The PDK used here is IHP SG13G2 with a modified .lib file: the timing, capacitance and power values were changed, while the .lef, .gds and wire RC files are unchanged. All results below are for the modified .lib, and differ from what the original PDK gives.

$ cat src/rtl/voting_pkg.sv
// Shared definitions for the ballot collector: default sizing and the FSM state type.
package voting_pkg;

  localparam int NUM_VOTERS_DEF = 16;
  localparam int ID_W_DEF       = 4;

  typedef enum logic {
    COLLECT = 1'b0,
    PRESENT = 1'b1
  } state_e;

endpackage

$ cat src/rtl/voting_ballot_collector_if.sv
// Vote-in / ballot-out bundle of the ballot collector; the collector takes the slave modport.
// Optional tally/majority signals exist only when VOTING_BALLOT_TALLY_EN is defined.
interface voting_ballot_collector_if
  import voting_pkg::*;
#(
  parameter int NUM_VOTERS = NUM_VOTERS_DEF,
  parameter int ID_W       = ID_W_DEF
);

  logic                  vote_valid;
  logic                  vote_ready;
  logic [ID_W-1:0]       vote_id;
  logic                  vote_value;
  logic                  close;
  logic                  ballot_valid;
  logic                  ballot_ready;
  logic [NUM_VOTERS-1:0] ballot;
  logic [NUM_VOTERS-1:0] ballot_mask;
  logic                  dup_err;
`ifdef VOTING_BALLOT_TALLY_EN
  logic [ID_W:0]         tally;
  logic                  majority;
`endif

  modport master (
    output vote_valid, vote_id, vote_value, close, ballot_ready,
`ifdef VOTING_BALLOT_TALLY_EN
    input  tally, majority,
`endif
    input  vote_ready, ballot_valid, ballot, ballot_mask, dup_err
  );

  modport slave (
    input  vote_valid, vote_id, vote_value, close, ballot_ready,
`ifdef VOTING_BALLOT_TALLY_EN
    output tally, majority,
`endif
    output vote_ready, ballot_valid, ballot, ballot_mask, dup_err
  );

endinterface

$ cat src/rtl/voting_ballot_collector.sv
// Collects one vote per voter slot, then presents the ballot to the voting circuit.
// Define VOTING_BALLOT_TALLY_EN to add an incrementally maintained tally and majority flag.
module voting_ballot_collector
  import voting_pkg::*;
#(
  parameter int NUM_VOTERS = NUM_VOTERS_DEF,
  parameter int ID_W       = ID_W_DEF
) (
  input  logic                     clk,
  input  logic                     rst,
  voting_ballot_collector_if.slave bus
);

  state_e                state_q, state_d;
  logic [NUM_VOTERS-1:0] ballot_q, ballot_d;
  logic [NUM_VOTERS-1:0] mask_q, mask_d;
  logic                  dup_q, dup_d;
  logic [NUM_VOTERS-1:0] slot_s;
  logic                  accept_s;
  logic                  is_dup_s;

  // Next-state, ballot update and duplicate detection.
  always_comb begin
    state_d  = state_q;
    ballot_d = ballot_q;
    mask_d   = mask_q;
    dup_d    = 1'b0;
    accept_s = bus.vote_valid & (state_q == COLLECT);
    slot_s   = {{(NUM_VOTERS-1){1'b0}}, 1'b1} << bus.vote_id;
    is_dup_s = |(mask_q & slot_s);
    case (state_q)
      COLLECT: begin
        if (accept_s && is_dup_s) begin
          dup_d = 1'b1;
        end else if (accept_s) begin
          mask_d   = mask_q | slot_s;
          ballot_d = bus.vote_value ? (ballot_q | slot_s) : ballot_q;
        end else begin
          dup_d = 1'b0;
        end
        // A vote arriving with close is folded in before presenting.
        if (bus.close || (&mask_d)) begin
          state_d = PRESENT;
        end else begin
          state_d = COLLECT;
        end
      end
      PRESENT: begin
        if (bus.ballot_ready) begin
          state_d  = COLLECT;
          ballot_d = '0;
          mask_d   = '0;
        end else begin
          state_d = PRESENT;
        end
      end
      default: begin
        state_d  = COLLECT;
        ballot_d = '0;
        mask_d   = '0;
      end
    endcase
  end

  // State and ballot registers.
  always_ff @(posedge clk) begin
    if (rst) begin
      state_q  <= COLLECT;
      ballot_q <= '0;
      mask_q   <= '0;
      dup_q    <= 1'b0;
    end else begin
      state_q  <= state_d;
      ballot_q <= ballot_d;
      mask_q   <= mask_d;
      dup_q    <= dup_d;
    end
  end

  // Ready is gated by rst so no vote is offered while reset is held.
  assign bus.vote_ready   = ~rst & (state_q == COLLECT);
  assign bus.ballot_valid = (state_q == PRESENT);
  assign bus.ballot       = ballot_q;
  assign bus.ballot_mask  = mask_q;
  assign bus.dup_err      = dup_q;

`ifdef VOTING_BALLOT_TALLY_EN
  localparam int            MAJ_TH_INT = NUM_VOTERS / 2 + 1;
  localparam logic [ID_W:0] MAJ_TH     = MAJ_TH_INT[ID_W:0];

  logic [ID_W:0] tally_q, tally_d;
  logic          maj_q, maj_d;

  // Tally counts fresh yes votes only, so it always equals popcount(ballot).
  always_comb begin
    tally_d = tally_q;
    if ((state_q == PRESENT) && bus.ballot_ready) begin
      tally_d = '0;
    end else if (accept_s && !is_dup_s && bus.vote_value) begin
      tally_d = tally_q + {{ID_W{1'b0}}, 1'b1};
    end else begin
      tally_d = tally_q;
    end
    maj_d = (tally_d >= MAJ_TH);
  end

  // Tally and majority registers.
  always_ff @(posedge clk) begin
    if (rst) begin
      tally_q <= '0;
      maj_q   <= 1'b0;
    end else begin
      tally_q <= tally_d;
      maj_q   <= maj_d;
    end
  end

  assign bus.tally    = tally_q;
  assign bus.majority = maj_q;
`endif

endmodule

$ cat src/flat_wrapper.sv
// flat-port wrapper written by rule: the top's interface ports become plain ports
module voting_ballot_collector_flat import voting_pkg::*;
#(
  parameter int NUM_VOTERS = NUM_VOTERS_DEF,
  parameter int ID_W       = ID_W_DEF
)
  (clk, rst, bus_vote_valid, bus_vote_id, bus_vote_value, bus_close, bus_ballot_ready, bus_vote_ready, bus_ballot_valid, bus_ballot, bus_ballot_mask, bus_dup_err);
  voting_ballot_collector_if #(.NUM_VOTERS(NUM_VOTERS), .ID_W(ID_W)) bus_i ();
  input  logic clk;
  input  logic rst;
  input wire logic [$bits(bus_i.vote_valid)-1:0] bus_vote_valid;
  input wire logic [$bits(bus_i.vote_id)-1:0] bus_vote_id;
  input wire logic [$bits(bus_i.vote_value)-1:0] bus_vote_value;
  input wire logic [$bits(bus_i.close)-1:0] bus_close;
  input wire logic [$bits(bus_i.ballot_ready)-1:0] bus_ballot_ready;
  output wire logic [$bits(bus_i.vote_ready)-1:0] bus_vote_ready;
  output wire logic [$bits(bus_i.ballot_valid)-1:0] bus_ballot_valid;
  output wire logic [$bits(bus_i.ballot)-1:0] bus_ballot;
  output wire logic [$bits(bus_i.ballot_mask)-1:0] bus_ballot_mask;
  output wire logic [$bits(bus_i.dup_err)-1:0] bus_dup_err;
  assign bus_i.vote_valid = bus_vote_valid;
  assign bus_i.vote_id = bus_vote_id;
  assign bus_i.vote_value = bus_vote_value;
  assign bus_i.close = bus_close;
  assign bus_i.ballot_ready = bus_ballot_ready;
  assign bus_vote_ready = bus_i.vote_ready;
  assign bus_ballot_valid = bus_i.ballot_valid;
  assign bus_ballot = bus_i.ballot;
  assign bus_ballot_mask = bus_i.ballot_mask;
  assign bus_dup_err = bus_i.dup_err;
  voting_ballot_collector #(.NUM_VOTERS(NUM_VOTERS), .ID_W(ID_W)) u_core (.clk(clk), .rst(rst), .bus(bus_i));
endmodule
$ cat config.mk
export PLATFORM = ihp-sg13g2
export DESIGN_NAME = voting_ballot_collector_flat
export DESIGN_NICKNAME = d
export VERILOG_FILES = /design/src/rtl/voting_pkg.sv /design/src/rtl/voting_ballot_collector_if.sv /design/src/rtl/voting_ballot_collector.sv /design/src/flat_wrapper.sv
export SDC_FILE = /design/constraint.sdc
export NUM_CORES = 1
export LEC_CHECK = 0
export ABC_AREA = 1
export BUFFER_PORTS_ARGS = -buffer_cell sg13g2_buf_2
export CAP_MARGIN = 20
export CORE_UTILIZATION = 35
export DETAILED_ROUTE_END_ITERATION = 10
export GPL_ROUTABILITY_DRIVEN = 0
export GPL_TIMING_DRIVEN = 0
export HOLD_SLACK_MARGIN = 0.03
export LIB_FILES = /design/modified/sg13g2_stdcell_typ_1p20V_25C.lib
export PLACE_DENSITY_LB_ADDON = 0.05
export SETUP_SLACK_MARGIN = 0.4
export SLEW_MARGIN = 20
export SYNTH_ARGS = -nofsm -noshare
export SYNTH_HDL_FRONTEND = slang
export SYNTH_SLANG_ARGS = --single-unit
export TNS_END_PERCENT = 30
$ cat constraint.sdc
create_clock -name clk -period 2 [get_ports clk]
set_clock_uncertainty 0.2 [all_clocks]
set_input_delay 0.2 -clock clk [delete_from_list [all_inputs] [get_ports clk]]
set_output_delay 0.2 -clock clk [all_outputs]
set_load 0.01 [all_outputs]
$ cat ihp-sg13g2_excerpts/config.mk
# Some lines of ihp-sg13g2/config.mk
# The design's config.mk overrides what is set with ?=.
export DONT_USE_CELLS += \
sg13g2_lgcp_1 \
sg13g2_sighold \
sg13g2_slgcp_1 \
sg13g2_dfrbp_2
export CORE_MARGIN ?= 17.5
export PLACE_DENSITY ?= 0.65
export MIN_ROUTING_LAYER    ?= Metal2
export MAX_ROUTING_LAYER    ?= Metal5
$ cat ihp-sg13g2_excerpts/tech.lef
# Some lines of ihp-sg13g2/lef/sg13g2_tech.lef
LAYER Metal1
  TYPE ROUTING ;
  DIRECTION HORIZONTAL ;
  PITCH 0.42 ;
  WIDTH 0.16 ;
END Metal1
LAYER Metal2
  TYPE ROUTING ;
  DIRECTION VERTICAL ;
  PITCH 0.48 ;
  WIDTH 0.20 ;
END Metal2
LAYER Metal3
  TYPE ROUTING ;
  DIRECTION HORIZONTAL ;
  PITCH 0.42 ;
  WIDTH 0.20 ;
END Metal3
LAYER Metal4
  TYPE ROUTING ;
  DIRECTION VERTICAL ;
  PITCH 0.48 ;
  WIDTH 0.20 ;
END Metal4
LAYER Metal5
  TYPE ROUTING ;
  DIRECTION HORIZONTAL ;
  PITCH 0.42 ;
  WIDTH 0.20 ;
END Metal5
# Some lines of ihp-sg13g2/lef/sg13g2_stdcell.lef
SITE CoreSite
  CLASS CORE ;
  SIZE 0.48 BY 3.78 ;
END CoreSite
$ cat ihp-sg13g2_excerpts/setRC.tcl
# Some lines of ihp-sg13g2/setRC.tcl
# Resistance in kohm and capacitance in pF, per um of wire. Final timing uses extracted values instead.
set_layer_rc -layer Metal2 -resistance 2.53519E-03 -capacitance 1.69121E-04
set_layer_rc -layer Metal3 -resistance 1.54329E-03 -capacitance 1.82832E-04
set_layer_rc -layer Metal4 -resistance 6.31424E-04 -capacitance 1.66454E-04
set_layer_rc -layer Metal5 -resistance 6.84051E-04 -capacitance 8.57431E-05
set_wire_rc -signal -resistance 2.07259E-03 -capacitance 1.73072E-04
set_wire_rc -clock -resistance 2.48603E-03 -capacitance 1.44812E-04
$ cat ihp-sg13g2_excerpts/modified/cells.lib
/* modified .lib: these are not the original PDK's values */
/* An excerpt, not the whole library; the values are the modified ones that the flow read. Cells:
   for some kinds of gate, the type with the most total area after synthesis (run 1). It also covers
   part of the worst setup path after layout (run 1). Some of that path's arcs have their delay
   table, with only the index points near the path's slews and loads. Further tables are examples,
   with their first few index points only. Other cells, attributes and tables are omitted. */
/* /design/modified/sg13g2_stdcell_typ_1p20V_25C.lib (modified) */
library (sg13g2_stdcell_typ_1p20V_25C) {
  delay_model : table_lookup;
  capacitive_load_unit (1,pf);
  leakage_power_unit : "1pW";
  time_unit : "1ns";
  voltage_unit : "1V";
  nom_voltage : 1.2;
  power_lut_template (POWER_7x7ds1) {
    variable_1 : input_transition_time;
    variable_2 : total_output_net_capacitance;
  }
  lu_table_template (TIMING_DELAY_7x7ds1) {
    variable_1 : input_net_transition;
    variable_2 : total_output_net_capacitance;
  }
  power_lut_template (passive_POWER_7x1ds1) {
    variable_1 : input_transition_time;
  }
  cell (sg13g2_a21o_1) {
    area : 12.7008;
    cell_leakage_power : 231.112;
    pin (X) {
      direction : "output";
      function : "((A1*A2)+B1)";
      max_capacitance : 0.3;
      timing () {
        related_pin : "A1";
        timing_sense : positive_unate;
        timing_type : combinational;
        cell_rise (TIMING_DELAY_7x7ds1) {
          index_1 ("0.0186, 0.0966, 0.174");
          index_2 ("0.001, 0.0234, 0.039");
          values ( \
            "0.101769, 0.19084, 0.246296", \
            "0.14697, 0.236198, 0.291628", \
            "0.179004, 0.269648, 0.32512" \
          );
        }
      }
    }
    pin (A1) {
      direction : "input";
      capacitance : 0.00331545;
    }
    pin (A2) {
      direction : "input";
      capacitance : 0.00342495;
    }
    pin (B1) {
      direction : "input";
      capacitance : 0.00321059;
    }
  }
  cell (sg13g2_buf_16) {
    area : 45.36;
    pin (X) {
      direction : "output";
      function : "A";
      max_capacitance : 4.8;
      timing () {
        related_pin : "A";
        timing_sense : positive_unate;
        timing_type : combinational;
        cell_fall (TIMING_DELAY_7x7ds1) {
          index_1 ("0.0186, 0.0966");
          index_2 ("0.001, 0.3744, 0.624");
          values ( \
            "0.118671, 0.243573, 0.310787", \
            "0.188295, 0.315629, 0.382678" \
          );
        }
      }
    }
    pin (A) {
      direction : "input";
      capacitance : 0.0173909;
    }
  }
  cell (sg13g2_buf_8) {
    area : 23.5872;
    cell_leakage_power : 1184.5;
    pin (X) {
      direction : "output";
      function : "A";
      max_capacitance : 2.4;
    }
    pin (A) {
      direction : "input";
      capacitance : 0.0087371;
    }
  }
  cell (sg13g2_dfrbpq_1) {
    area : 48.9888;
    cell_leakage_power : 847.457;
    pin (Q) {
      direction : "output";
      function : "IQ";
      max_capacitance : 0.3;
    }
    pin (CLK) {
      direction : "input";
      capacitance : 0.00293586;
      internal_power () {
        rise_power (passive_POWER_7x1ds1) {
          index_1 ("0.0186, 0.0966");
          values ( \
            "0.019111, 0.0184427" \
          );
        }
      }
    }
    pin (D) {
      direction : "input";
      capacitance : 0.0015048;
    }
    pin (RESET_B) {
      direction : "input";
      capacitance : 0.00539186;
    }
    ff (IQ,IQN) {
      clear : "RESET_B'";
      clocked_on : "CLK";
      next_state : "D";
    }
  }
  cell (sg13g2_dfrbpq_2) {
    area : 50.8032;
    pin (Q) {
      direction : "output";
      function : "IQ";
      max_capacitance : 0.6;
      timing () {
        related_pin : "CLK";
        timing_sense : non_unate;
        timing_type : rising_edge;
        cell_fall (TIMING_DELAY_7x7ds1) {
          index_1 ("0.0186, 0.0966");
          index_2 ("0.001, 0.0468, 0.078");
          values ( \
            "0.251862, 0.346045, 0.398984", \
            "0.308603, 0.402678, 0.455674" \
          );
        }
      }
    }
    pin (CLK) {
      direction : "input";
      capacitance : 0.0029458;
    }
    pin (D) {
      direction : "input";
      capacitance : 0.00150868;
    }
    pin (RESET_B) {
      direction : "input";
      capacitance : 0.00543856;
    }
    ff (IQ,IQN) {
      clear : "RESET_B'";
      clocked_on : "CLK";
      next_state : "D";
    }
  }
  cell (sg13g2_inv_1) {
    area : 5.4432;
    cell_leakage_power : 124.116;
    pin (Y) {
      direction : "output";
      function : "!(A)";
      max_capacitance : 0.3;
      internal_power () {
        related_pin : "A";
        rise_power (POWER_7x7ds1) {
          index_1 ("0.0186, 0.0966");
          index_2 ("0.001, 0.0234");
          values ( \
            "0.00174613, 0.00224541", \
            "0.00174561, 0.00196748" \
          );
        }
      }
    }
    pin (A) {
      direction : "input";
      capacitance : 0.00375636;
    }
  }
  cell (sg13g2_inv_8) {
    area : 18.144;
    pin (Y) {
      direction : "output";
      function : "!(A)";
      max_capacitance : 2.4;
      timing () {
        related_pin : "A";
        timing_sense : negative_unate;
        timing_type : combinational;
        cell_rise (TIMING_DELAY_7x7ds1) {
          index_1 ("0.0186, 0.0966");
          index_2 ("0.001, 0.1872");
          values ( \
            "0.0207413, 0.107477", \
            "0.038163, 0.161309" \
          );
        }
      }
    }
    pin (A) {
      direction : "input";
      capacitance : 0.0294104;
    }
  }
  cell (sg13g2_nand2_1) {
    area : 7.2576;
    cell_leakage_power : 99.1196;
    pin (Y) {
      direction : "output";
      function : "!(A*B)";
      max_capacitance : 0.3;
      timing () {
        related_pin : "A";
        timing_sense : negative_unate;
        timing_type : combinational;
        cell_rise (TIMING_DELAY_7x7ds1) {
          index_1 ("0.0966, 0.174");
          index_2 ("0.001, 0.0234");
          values ( \
            "0.0450168, 0.133398", \
            "0.0558047, 0.168207" \
          );
        }
      }
      internal_power () {
        related_pin : "B";
        rise_power (POWER_7x7ds1) {
          index_1 ("0.0186, 0.0966");
          index_2 ("0.001, 0.0234, 0.039");
          values ( \
            "0.00197569, 0.00212513, 0.00210013", \
            "0.00182118, 0.00198725, 0.00199251" \
          );
        }
      }
    }
    pin (A) {
      direction : "input";
      capacitance : 0.00366513;
    }
    pin (B) {
      direction : "input";
      capacitance : 0.00378221;
    }
  }
  cell (sg13g2_nand2_2) {
    area : 10.8864;
    pin (Y) {
      direction : "output";
      function : "!(A*B)";
      max_capacitance : 0.6;
      timing () {
        related_pin : "A";
        timing_sense : negative_unate;
        timing_type : combinational;
        cell_fall (TIMING_DELAY_7x7ds1) {
          index_1 ("0.0186, 0.0966");
          index_2 ("0.001, 0.0468");
          values ( \
            "0.0285918, 0.132342", \
            "0.0501241, 0.174982" \
          );
        }
      }
    }
    pin (A) {
      direction : "input";
      capacitance : 0.00710136;
    }
    pin (B) {
      direction : "input";
      capacitance : 0.00725568;
    }
  }
  cell (sg13g2_nor2_1) {
    area : 7.2576;
    cell_leakage_power : 117.751;
    pin (Y) {
      direction : "output";
      function : "!(A+B)";
      max_capacitance : 0.3;
    }
    pin (A) {
      direction : "input";
      capacitance : 0.00319271;
    }
    pin (B) {
      direction : "input";
      capacitance : 0.00306501;
    }
  }
  cell (sg13g2_nor2_2) {
    area : 10.8864;
    pin (Y) {
      direction : "output";
      function : "!(A+B)";
      max_capacitance : 0.3;
      timing () {
        related_pin : "B";
        timing_sense : negative_unate;
        timing_type : combinational;
        cell_rise (TIMING_DELAY_7x7ds1) {
          index_1 ("0.0966, 0.174");
          index_2 ("0.001, 0.0234, 0.039");
          values ( \
            "0.088726, 0.229176, 0.309471", \
            "0.106891, 0.277974, 0.365371" \
          );
        }
      }
    }
    pin (A) {
      direction : "input";
      capacitance : 0.00609349;
    }
    pin (B) {
      direction : "input";
      capacitance : 0.00588454;
    }
  }
  cell (sg13g2_o21ai_1) {
    area : 9.072;
    cell_leakage_power : 282.407;
    pin (Y) {
      direction : "output";
      function : "!((A1+A2)*B1)";
      max_capacitance : 0.3;
      timing () {
        related_pin : "A1";
        timing_sense : negative_unate;
        timing_type : combinational;
        cell_rise (TIMING_DELAY_7x7ds1) {
          index_1 ("0.0186, 0.0966, 0.174");
          index_2 ("0.001, 0.0234, 0.039");
          values ( \
            "0.0782046, 0.261644, 0.387251", \
            "0.111558, 0.299557, 0.425496", \
            "0.133244, 0.332005, 0.458405" \
          );
        }
      }
    }
    pin (A1) {
      direction : "input";
      capacitance : 0.00394471;
    }
    pin (A2) {
      direction : "input";
      capacitance : 0.0039085;
    }
    pin (B1) {
      direction : "input";
      capacitance : 0.00375527;
    }
  }
  cell (sg13g2_tiehi) {
    area : 7.2576;
    cell_leakage_power : 67.3567;
    pin (L_HI) {
      direction : "output";
      function : "1";
    }
  }
}
The following results are with the modified .lib, not the original.
# Word level (Yosys, flattened, before mapping)
# Index checks and enable logic that the tools add are counted.
[word_totals] output_inout_bits=35 register_bits=34 romBits=0 in_bits=10 latchBits=0 ramBits=0 memories=0
[op_classes] n_eq_ne=4 n_bitwise=7 multipliers=0 reduce_logical=6 magnitude_cmp=0 div_mod_pow=0 shift=1 n_addsub=0 muxes=13
[ops] operator="$mux 16" count=7
[ops] operator="$pmux 16 s2" count=2
[ops] operator="$or 16x16->16" count=2
[ops] operator="$and 16x16->16" count=1
[ops] operator="$reduce_and 16->1" count=1
[ops] operator="$reduce_or 16->1" count=1
[ops] operator="$shl 1x4->16 const A" count=1
[ops] operator="$ne 2x2->1 const B" count=3
[ops] operator="$reduce_and 4->1" count=1
[ops] operator="$mux 1" count=3
[ops] operator="$and 1x1->1" count=2
[ops] operator="$ne 2x1->1 const B" count=1
[ops] operator="$not 1->1" count=2
[ops] operator="$pmux 1 s2" count=1
[ops] operator="$reduce_or 2->1" count=1
[ops] operator="$logic_and 1x1->1" count=1
[ops] operator="$logic_or 1x1->1" count=1

# Logic depth before layout (Yosys ltp)
# Gate-level depths: netlist (run 1).
[depth] word_depth=10 ltp_mapped=17 ltp_nobuf=14

# Least setup slack after synthesis (run 1)
# OpenSTA, ideal clock, no wires.
[synth_timing] path_type="register to register" from="reg u_core.state_q, in the netlist u_core.bus.ballot_valid" to="reg u_core.state_q, in the netlist u_core.bus.ballot_valid" path_stages_with_launch=12 synth_period_minus_slack_ns=1.951 setup_slack_ns=0.049 arrival_time_ns=1.574 required_time_ns=1.623 setup_ns=0.177 path_cell_list="dfrbpq_1 -> buf_4 -> inv_1 -> nand2_2 -> buf_4 -> o21ai_1 -> nand2_1 -> nor2_1 -> nand4_1 -> nand2_1 -> nand2_1 -> inv_1"
[synth_via] elab_chain_len=9
[synth_lines] item="start, declared" line_no="voting_ballot_collector.sv:14" rtl="state_e state_q, state_d;"
[synth_lines] item="start signal, assigned" line_no="voting_ballot_collector.sv:73" rtl="state_q <= state_d;"
[synth_lines] item="$not 1->1" line_no="voting_ballot_collector.sv:28, voting_ballot_collector.sv:31"
[synth_lines] item="$and 1x1->1" line_no="voting_ballot_collector.sv:28" rtl="accept_s = bus.vote_valid & (state_q == COLLECT);"
[synth_lines] item="$mux 16 or $logic_and 1x1->1 (tied branches)" line_no="voting_ballot_collector.sv:35, voting_ballot_collector.sv:33"
[synth_lines] item="$mux 16" line_no="voting_ballot_collector.sv:33" rtl="if (accept_s && is_dup_s) begin"
[synth_lines] item="$mux 16" line_no="voting_ballot_collector.sv:31" rtl="case (state_q)"
[synth_lines] item="$reduce_and 16->1" line_no="voting_ballot_collector.sv:42" rtl="if (bus.close || (&mask_d)) begin"
[synth_lines] item="$logic_or 1x1->1" line_no="voting_ballot_collector.sv:42"
[synth_lines] item="$mux 1" line_no="voting_ballot_collector.sv:42"
[synth_lines] item="$pmux 1 s2 (*)" line_no="voting_ballot_collector.sv:31"
# Every way passes the cells marked *; elsewhere a longest branch is shown, timed or not. The select of a mux whose other input is x is not followed.
# A chain may end at the register's enable or synchronous reset.

# Worst setup path in the final report (run 1)
# Same ends and word-level chain as after synthesis.

# Use of the excerpt's cells after synthesis (run 1)
[synth_cell_usage] cell="dfrbpq_1" count=34 area_um2=1665.6
[synth_cell_usage] cell="nand2_1" count=78 area_um2=566.1
[synth_cell_usage] cell="inv_1" count=96 area_um2=522.5
[synth_cell_usage] cell="o21ai_1" count=17 area_um2=154.2
[synth_cell_usage] cell="buf_8" count=6 area_um2=141.5
[synth_cell_usage] cell="buf_16" count=3 area_um2=136.1
[synth_cell_usage] cell="nand2_2" count=4 area_um2=43.5
[synth_cell_usage] cell="nor2_1" count=6 area_um2=43.5
[synth_cell_usage] cell="nor2_2" count=3 area_um2=32.7
[synth_cell_usage] cell="inv_8" count=1 area_um2=18.1
[synth_cell_usage] cell="a21o_1" count=1 area_um2=12.7
[synth_cell_usage] cell="tiehi" count=1 area_um2=7.3
[synth_cell_usage] cell="types not in the excerpt (9)" count=73 area_um2=691.3
[synth_cell_usage] cell="all cells" count=323 area_um2=4035.2

# Slew, load and delay along the final worst setup path (run 1)
# Loads are pin plus wire capacitance. Wire resistance can move a delay away from a plain table lookup.
[layout_launch] path_type="register to register" launch_clock_arrival_ns=0.4813
[layout_path_arcs] cell="dfrbpq_2" pins="CLK -> Q" edges="rise -> fall" input_wire_delay_ns=0.0000 input_slew_ns=0.0841 load_cap_pF=0.0138 cell_delay_ns=0.3258
[layout_path_arcs] cell="buf_8" pins="A -> X" edges="fall -> fall" input_wire_delay_ns=0.0001 input_slew_ns=0.0517 load_cap_pF=0.0225 cell_delay_ns=0.1624
[layout_path_arcs] cell="buf_16" pins="A -> X" edges="fall -> fall" input_wire_delay_ns=0.0003 input_slew_ns=0.0464 load_cap_pF=0.0586 cell_delay_ns=0.1624
[layout_path_arcs] cell="inv_8" pins="A -> Y" edges="fall -> rise" input_wire_delay_ns=0.0021 input_slew_ns=0.0510 load_cap_pF=0.0119 cell_delay_ns=0.0339
[layout_path_arcs] cell="nand2_2" pins="A -> Y" edges="rise -> fall" input_wire_delay_ns=0.0001 input_slew_ns=0.0248 load_cap_pF=0.0284 cell_delay_ns=0.0929
[layout_path_arcs] cell="buf_8" pins="A -> X" edges="fall -> fall" input_wire_delay_ns=0.0007 input_slew_ns=0.0980 load_cap_pF=0.0242 cell_delay_ns=0.2048
[layout_path_arcs] cell="buf_16" pins="A -> X" edges="fall -> fall" input_wire_delay_ns=0.0002 input_slew_ns=0.0504 load_cap_pF=0.0510 cell_delay_ns=0.1638
[layout_path_arcs] cell="o21ai_1" pins="A1 -> Y" edges="fall -> rise" input_wire_delay_ns=0.0006 input_slew_ns=0.0488 load_cap_pF=0.0089 cell_delay_ns=0.1566
[layout_path_arcs] cell="nand2_1" pins="B -> Y" edges="rise -> fall" input_wire_delay_ns=0.0001 input_slew_ns=0.1521 load_cap_pF=0.0144 cell_delay_ns=0.1442
[layout_path_arcs] cell="nor2_2" pins="B -> Y" edges="fall -> rise" input_wire_delay_ns=0.0004 input_slew_ns=0.1160 load_cap_pF=0.0046 cell_delay_ns=0.1172
[layout_path_arcs] cell="nand4_1" pins="B -> Y" edges="rise -> fall" input_wire_delay_ns=0.0000 input_slew_ns=0.0924 load_cap_pF=0.0083 cell_delay_ns=0.1600
[layout_path_arcs] cell="nand2_1" pins="A -> Y" edges="fall -> rise" input_wire_delay_ns=0.0001 input_slew_ns=0.1348 load_cap_pF=0.0049 cell_delay_ns=0.0677
[layout_path_arcs] cell="nand2_1" pins="A -> Y" edges="rise -> fall" input_wire_delay_ns=0.0000 input_slew_ns=0.0522 load_cap_pF=0.0043 cell_delay_ns=0.0565
[layout_path_arcs] cell="inv_1" pins="A -> Y" edges="fall -> rise" input_wire_delay_ns=0.0000 input_slew_ns=0.0426 load_cap_pF=0.0025 cell_delay_ns=0.0398
[layout_capture] arrival_time_ns=2.3739 required_time_ns=2.1207 setup_slack_ns=-0.2532

The following results are with the modified .lib, not the original.
==> flow_summary_export.csv, run 1 <==
group,metric,value,unit
critical_path,cpPeakStageDelay,330,ps
sta,slew_viol_final,0,
drt,detail_route.vias_per_cell,4.80,
floorplan,num_rows,28,
place,post-place-ws,-1020,ps
drt,num_vias,2128,
global_route,grt_util_metal4,0,%
floorplan,die_h,142,µm
critical_path,path_class,"reg -> reg",
job,maxCapViolations,0,
sta,hold_viol,4,
global_route,top_usage_layer,"Metal2",
drt,ant_nets,0,
clock_network,postCtsHoldBufs,2,
sta,tightestPinTransition,365,ps
power,switchingPower,296,µW
floorplan,die_w,142,µm
power,swShare,13.0,%
drt,wirelength,8580,µm
drt,wl_metal3,3770,µm
critical_path,required,2120,ps
floorplan,fp.coreArea,11300,µm²
synth,netlist_instances,323,
place,io_buffers,41,
cells_and_area,final_cell_mix,"inv_1 (94), nand2_1 (74), buf_2 (52)",
synth,syn_area,4040,µm²
clock_network,cts_buffer_depth,2,
power,leakage,0.495,µW
clock_network,tritoncts,"built",
sta,period_share,113,%
critical_path,crit_path_frequent_cell,"nand2_1",
cells_and_area,n_antenna_cell,0,
power,power,2270,µW
drt,dr.pass1.iters,6,
global_route,grt.metal2_usage,15.9,%
sta,fin_crit,2250,ps
synth,synth_cell_types,21,
sta,whs,-47.9,ps
floorplan,taps,0,
critical_path,worstPathCellList,"buf_8 > buf_16 > inv_8 > nand2_2 > buf_8 > buf_16 > o21ai_1 > nand2_1 > nor2_2 > nand4_1 > nand2_1 > nand2_1 > inv_1",
global_route,grt_max_degree,9,
sta,drv_fanout,0,
power,seq_power_share,70.1,%
clock_network,cts_buffers,9,
sta,setup_viol,16,
outcome,status,"complete, but fails checks",
critical_path,worstPathArrival,2370,ps
global_route,grt_pass1_vias,2229,
power,power.internal,1970,µW
drt,drt_iter0_drc,136,
power,p_clk_share,19.8,%
global_route,grt_pass1_wl,13800,µm
floorplan,die-area,20300,µm²
power,pwr-share-comb,10.1,%
outcome,violations,"hold timing, setup timing",
sta,maxSlewHeadroom,85.5,%
global_route,gr-total-overflow,0,
synth,synth_top_area_share,41.3,%
drt,dr_wl_metal4,137,µm
sta,max_freq,0.444,GHz
cells_and_area,layout-drive-gt1-share,25.5,%
clock_network,clock_latency,490,ps
clock_network,cts_root_buf,"buf_4",
synth,ys_seq_area_share,41.3,%
synth,synth_top_cell_by_area,"dfrbpq_1",
sta,rsz0062_at_grt,"true",
critical_path,start_kind,"flop",
global_route,grt_usage,6.30,%
global_route,grtUsagemetal3,9.94,%
cells_and_area,fillers,742,
synth,ys_top_cells_by_area,"dfrbpq_1 (41%), nand2_1 (14%), inv_1 (13%)",
drt,metal2_length,4670,µm
cells_and_area,layout_commonest_cell,"inv_1",
cells_and_area,fin_nets,448,
drt,wl_per_cell,19.4,µm
synth,yosys_warnings,1,
critical_path,critPathCaptureType,"flop",
clock_network,htree_levels,3,
clock_network,clk_pin_slew,90,ps
floorplan,io_pins,45,
power,p_per_area,416,nW/µm²
synth,synth_seq_cells,34,
global_route,antenna_found_initial,0,
critical_path,slowest_stage,"dfrbpq_2",
place,dpl.hpwl,6800,µm
hold_path,hp-class,"in -> reg",
critical_path,critPathMaxFanout,8,
clock_network,clock-sinks,34,
drt,drc,0,
cells_and_area,areaGrowthSynthToFinish,35.2,%
synth,synth_area_per_cell,12.5,µm²
power,ir_drop,4.07,mV
sta,worst_slack,-253,ps
floorplan,start_util,35.6,%
[final cells by class]
cell class	instances	area [µm²]	share of cell area (%)
multi-input cells	172	1480	27.1
tie cells	34	247	4.52
repair buffers	71	864	15.8
plain buffers	15	410	7.52
clock buffers	16	192	3.53
flip-flops and latches	34	1670	30.7
inverters	101	591	10.8
[power groups by stage]
stage / registers, µW / logic, µW / clock network, µW
2_1_floorplan: 1630 / 119 / 0
3_3_place_gp: 1630 / 158 / 0
3_5_place_dp: 1630 / 166 / 0
4_1_cts: 1590 / 220 / 469
5_1_grt: 1590 / 248 / 505
6_report: 1590 / 230 / 449
[logic make-up after synthesis]
family | share of synthesized area [%]
AO/OA/AOI/OAI | 4.14
other | 0.180
buffers and inverters | 22.8
flip-flops | 41.3
AND/OR/NAND/NOR | 31.7
[registers in the layout (all words and copies together), names as in the netlist]
register	cells
u_core.bus.dup_err	1
u_core.bus.ballot	16
u_core.bus.ballot_mask	16
u_core.bus.ballot_valid	1
[cells in the mapped netlist]
master,instances
inv_4,1
nor2_2,3
nand2_1,78
inv_2,3
inv_8,1
nand2b_2,1
buf_16,3
tiehi,1
buf_2,1
a21o_1,1
buf_8,6
nand2b_1,3
nand2_2,4
nor2_1,6
nand3_1,51
nand4_1,8
inv_1,96
buf_4,3
o21ai_1,17
dfrbpq_1,34
buf_1,2
[routing by layer]
| layer | vias to the layer above | share of wire, % |
|---|---|---|
| Metal1 | 1185 | - |
| Metal2 | 914 | 54 |
| Metal3 | 29 | 44 |
| Metal4 | 0 | 1.6 |
| Metal5 | - | 0 |
[worst max-delay path, delay by kind of cell, from the launching register on]
kind | cells | cell delay [ps]
buf+inv | 6 | 750
simple gates | 6 | 640
flops | 1 | 330
compound gates | 1 | 160
[through the flow]
| step | instances | TNS (ps) | cell area [µm²] | utilization, % | hold WS [ps] |
|---|---|---|---|---|---|
| 3_5_place_dp | 408 | -18220 | 4780 | 42.2 | 286 |
| 4_1_cts | 439 | -1400 | 5370 | 47.4 | -65.3 |
| 3_3_place_gp | 397 | -1670 | 4700 | 41.5 | 284 |
| 5_1_grt | 443 | -5010 | 5450 | 48.1 | -92.3 |
| 6_report | 443 | -1670 | 5450 | 48.1 | -47.9 |
| 2_1_floorplan | 356 | 0 | 4330 | - | 170 |
[what timing repair did]
action | in CTS | in global routing
gates resized for setup | 43 | 8
setup buffers | 13 | 4
pin swaps | 21 | 12
setup endpoints to repair | 35 | 39
endpoints found under the hold margin | 10 | 7
[worst paths after layout]
check | startpoint | to | slack (ps) | cells past startpoint
max reg2reg | u_core.bus.ballot_valid | u_core.bus.ballot_valid | -250 | 13
max | u_core.bus.ballot_valid | u_core.bus.ballot_valid | -250 | 13
min | bus_ballot_ready | u_core.bus.ballot_mask[12] | -50 | 6
min reg2reg | u_core.bus.ballot[4] | u_core.bus.ballot[4] | 320 | 4
(Power assumes the default switching activity.)
==> inputs of run 2 (changes only) <==
RECOVER_POWER = 25   (was default)
The following results are with the modified .lib, not the original.
==> flow_summary_export.csv, run 2 (synthesized netlist as in run 1, its figures left out) <==
group,metric,value,unit
drt,drc,0,
power,seq_power_share,70.1,%
power,switchingPower,297,µW
power,pwr-share-comb,10.1,%
floorplan,start_util,35.6,%
drt,ant_nets,0,
place,io_buffers,41,
clock_network,clk_pin_slew,90,ps
clock_network,cts_root_buf,"buf_4",
floorplan,die_h,142,µm
power,swShare,13.1,%
drt,detail_route.vias_per_cell,4.80,
global_route,grt_usage,6.30,%
drt,drt_iter0_drc,139,
outcome,status,"complete, but fails checks",
critical_path,r2r_slack,-260,ps
critical_path,cpPeakStageDelay,330,ps
floorplan,num_rows,28,
floorplan,taps,0,
critical_path,slowest_stage,"dfrbpq_2",
power,ir_drop,4.04,mV
job,maxCapViolations,0,
floorplan,io_pins,45,
clock_network,tritoncts,"built",
floorplan,die-area,20300,µm²
floorplan,die_w,142,µm
sta,setup_viol,15,
global_route,grt_max_degree,9,
clock_network,cts_buffers,9,
clock_network,clock-sinks,34,
sta,fin_crit,2260,ps
sta,slew_viol_final,0,
cells_and_area,areaGrowthSynthToFinish,34.7,%
sta,tightestPinTransition,365,ps
sta,drv_fanout,0,
power,leakage,0.494,µW
global_route,gr-total-overflow,0,
critical_path,critPathTopFamily,"buffers and inverters",
global_route,grt_pass1_vias,2229,
sta,maxSlewHeadroom,85.5,%
drt,wl_per_cell,19.4,µm
global_route,antenna_found_initial,0,
drt,num_vias,2125,
drt,wirelength,8590,µm
critical_path,required,2120,ps
critical_path,critPathCaptureType,"flop",
power,p_per_area,418,nW/µm²
clock_network,clock_latency,490,ps
cells_and_area,layout-drive-gt1-share,23.3,%
drt,dr.pass1.iters,4,
sta,worst_slack,-259,ps
sta,rsz0062_at_grt,"true",
clock_network,cts_buffer_depth,2,
clock_network,htree_levels,3,
cells_and_area,layout_commonest_cell,"inv_1",
sta,max_freq,0.443,GHz
critical_path,critPathMaxFanout,8,
floorplan,fp.coreArea,11300,µm²
clock_network,postCtsHoldBufs,2,
critical_path,crit_path_frequent_cell,"nand2_1",
cells_and_area,n_antenna_cell,0,
critical_path,path_buf_inv,6,
sta,whs,-51.0,ps
power,p_clk_share,19.8,%
cells_and_area,final_cell_mix,"inv_1 (94), nand2_1 (74), nand3_1 (51)",
cells_and_area,fin_util,48.0,%
critical_path,path_class,"reg -> reg",
cells_and_area,fin_nets,448,
critical_path,start_kind,"flop",
sta,period_share,113,%
critical_path,worstPathArrival,2380,ps
hold_path,hp-class,"in -> reg",
power,power.internal,1970,µW
sta,tns,-1690,ps
place,dpl.hpwl,6800,µm
global_route,grt_pass1_wl,13800,µm
critical_path,worstPathCellList,"buf_8 > buf_16 > inv_8 > nand2_2 > buf_8 > buf_16 > o21ai_1 > nand2_1 > nor2_2 > nand4_1 > nand2_1 > nand2_1 > inv_1",
sta,hold_viol,4,
outcome,violations,"hold timing, setup timing",
-- run 2: cell count changes in the layout (fill, tap and decap cells not counted) --
cell	before	now
buf_1	15	25
buf_2	52	42
-- run 2: per-layer routing --
layer | track usage, % | wire length (µm) | up-vias
Metal1 | - | - | 1182
Metal5 | 0 | 0 | -
Metal4 | 0 | 112 | 0
Metal3 | 9.94 | 3780 | 25
Metal2 | 15.9 | 4700 | 918
-- run 2: power groups by stage --
stage,logic [µW],registers (µW),clock network (µW)
after global placement,158,1630,0
after global routing,247,1590,505
after CTS,220,1590,469
final,229,1590,449
after detailed placement,166,1630,0
after floorplan,119,1630,0
-- run 2: cell type report --
cell class / instances / area, µm²
fillers: 749 / 5890
flip-flops and latches: 34 / 1670
multi-input cells: 172 / 1480
repair buffers: 71 / 846
inverters: 101 / 591
plain buffers: 15 / 410
tie cells: 34 / 247
clock buffers: 16 / 192
-- run 2: what timing repair did --
action                     in CTS  in global routing
setup endpoints to repair      35                 39
gates resized for setup        43                  8
setup buffers                  13                  4
cloned                          0                  0
pin swaps                      21                 12
hold endpoints to repair       10                  7
-- run 2: tightest hold or removal path: cells and delay by family --
| kind | cells | cell delay (ps) |
|---|---|---|
| buf+inv | 3 | 220 |
| simple gates | 3 | 180 |
-- run 2: stage by stage --
stage	cells	hold WS, ps	cell area (µm²)	power [µW]	setup WS, ps
after detailed placement	408	286	4780	1800	-1020
after CTS	439	-65.3	5370	2280	-273
after global placement	397	284	4700	1790	-200
after floorplan	356	170	4330	1750	142
after global routing	443	-92.3	5440	2340	-408
final	443	-51.0	5440	2270	-259
-- run 2: worst paths after layout --
| path | start | endpoint | cells past startpoint |
|---|---|---|---|
| worst min-delay path | bus_ballot_ready | u_core.bus.ballot_mask[12] | 6 |
| worst max-delay path | u_core.bus.ballot_valid | u_core.bus.ballot_valid | 13 |
| worst min register to register | u_core.bus.ballot[10] | u_core.bus.ballot[10] | 4 |
| worst max register to register | u_core.bus.ballot_valid | u_core.bus.ballot_valid | 13 |
==> inputs of run 3 (changes only) <==
SLEW_MARGIN = 10   (was 20)
clock period = 2.9 ns   (was 2 ns; I/O delays follow)
The following results are with the modified .lib, not the original.
==> flow_summary_export.csv, run 3 (synthesized netlist as in run 1, its figures left out) <==
group,metric,value,unit
power,p_clk_share,19.7,%
place,dpl.hpwl,6870,µm
cells_and_area,fin_nets,446,
clock_network,clock-sinks,34,
clock_network,tritoncts,"built",
drt,drc,0,
clock_network,clock_latency,490,ps
critical_path,start_kind,"flop",
critical_path,path_class,"reg -> reg",
drt,wl_metal3,4000,µm
sta,max_freq,0.431,GHz
clock_network,cts_buffer_depth,2,
floorplan,num_rows,28,
drt,num_vias,2113,
floorplan,fp.coreArea,11300,µm²
clock_network,cts_root_buf,"buf_4",
sta,rsz0062_at_grt,"false",
drt,wl_per_cell,19.7,µm
floorplan,io_pins,45,
floorplan,die-area,20300,µm²
drt,ant_nets,0,
drt,metal2_length,4440,µm
critical_path,required,3010,ps
global_route,gr-total-overflow,0,
sta,fin_crit,2320,ps
cells_and_area,layout-drive-gt1-share,17.7,%
hold_path,hp-class,"in -> reg",
global_route,grt_usage,6.32,%
drt,dr_wl_metal4,222,µm
sta,drv_fanout,0,
outcome,status,"finished clean",
drt,routed.top_layer,"Metal4",
global_route,grt_pass1_wl,13800,µm
critical_path,critPathMaxFanout,8,
critical_path,worstPathArrival,2430,ps
global_route,grt_pass1_vias,2191,
place,io_buffers,41,
sta,setup_viol,0,
drt,wirelength,8650,µm
sta,slew_viol_final,0,
drt,detail_route.vias_per_cell,4.80,
power,seq_power_share,71.5,%
floorplan,taps,0,
global_route,grt_max_degree,9,
power,power.internal,1340,µW
drt,drt_iter0_drc,91,
cells_and_area,areaGrowthSynthToFinish,29.1,%
floorplan,die_h,142,µm
cells_and_area,fillers,773,
sta,maxSlewHeadroom,84.1,%
power,ir_drop,2.72,mV
clock_network,htree_levels,3,
sta,tightestPinTransition,399,ps
critical_path,critPathCaptureType,"flop",
cells_and_area,n_antenna_cell,0,
power,swShare,12.8,%
power,pwr-share-comb,8.9,%
clock_network,clk_pin_slew,80,ps
sta,period_share,80.1,%
power,switchingPower,197,µW
sta,tns,0,ps
sta,hold_viol,0,
sta,whs,76.4,ps
floorplan,start_util,35.6,%
power,p_per_area,295,nW/µm²
clock_network,cts_buffers,9,
cells_and_area,layout_commonest_cell,"inv_1",
floorplan,die_w,142,µm
job,maxCapViolations,0,
cells_and_area,final_cell_mix,"inv_1 (95), nand2_1 (78), nand3_1 (51)",
drt,dr.pass1.iters,4,
global_route,antenna_found_initial,0,
power,leakage,0.496,µW
-- run 3: cell types whose count changed in the layout (fill, tap and decap cells not counted), sizes merged --
cell | before | now
buf | 100 | 95
dlygate4sd3 | 2 | 4
-- run 3: final timing paths --
kind | from | end | slack, ps | cells past startpoint
min | bus_vote_id[1] | u_core.bus.ballot_mask[10] | 80 | 5
min reg2reg | u_core.bus.ballot[0] | u_core.bus.ballot[0] | 310 | 4
max reg2reg | u_core.bus.ballot_valid | u_core.bus.ballot_valid | 580 | 13
max | u_core.bus.ballot_valid | u_core.bus.ballot_valid | 580 | 13
-- run 3: what timing repair did --
| item | 4_1_cts | 5_1_grt |
|---|---|---|
| setup endpoints to repair | 23 | 23 |
| hold endpoints to repair | 2 | 1 |
| resized for setup | 14 | 14 |
| setup buffers | 6 | 7 |
| pin swaps | 5 | 9 |
| hold buffers | 3 | 1 |
-- run 3: layer usage --
layer	vias up	global-route usage (%)
Metal5	-	0
Metal4	0	0.0231
Metal3	28	10.3
Metal2	907	15.5
Metal1	1178	-
-- run 3: cell type report --
type | count | area, µm² | area share [%]
Multi-Input combinational cell | 172 | 1450 | 27.9
Clock buffer | 15 | 185 | 3.55
Tie cell | 34 | 247 | 4.74
Inverter | 101 | 579 | 11.1
Sequential cell | 34 | 1670 | 32.0
Buffer | 15 | 394 | 7.56
Timing Repair Buffer | 69 | 688 | 13.2
-- run 3: worst max-delay path, stage by stage (launching register included) --
cell and delay, ps:
dfrbpq_2 330, buf_8 160, buf_16 160, inv_4 40
nand2_2 90, buf_8 200, buf_16 160, o21ai_1 160
nand2_1 120, nor2_2 140, nand4_1 180, nand2_1 80
nand2_1 60, inv_1 60
-- run 3: per-stage QoR --
| stage | cells | area, µm² | worst slack (ps) | power, µW | util [%] |
|---|---|---|---|---|---|
| 6_report | 440 | 5210 | 578 | 1540 | 46.0 |
| 5_1_grt | 440 | 5210 | 377 | 1580 | 46.0 |
| 4_1_cts | 432 | 5080 | 402 | 1540 | 44.8 |
| 3_5_place_dp | 408 | 4730 | -118 | 1230 | 41.7 |
| 3_3_place_gp | 397 | 4650 | 583 | 1230 | 41.0 |
| 2_1_floorplan | 356 | 4270 | 947 | 1200 | - |
-- run 3: power groups by stage --
stage	Sequential (µW)	Clock, µW	Combinational, µW
after floorplan	1130	0	77.3
after global placement	1130	0	104
after detailed placement	1130	0	109
after CTS	1100	318	122
after global routing	1090	340	149
final	1100	302	136
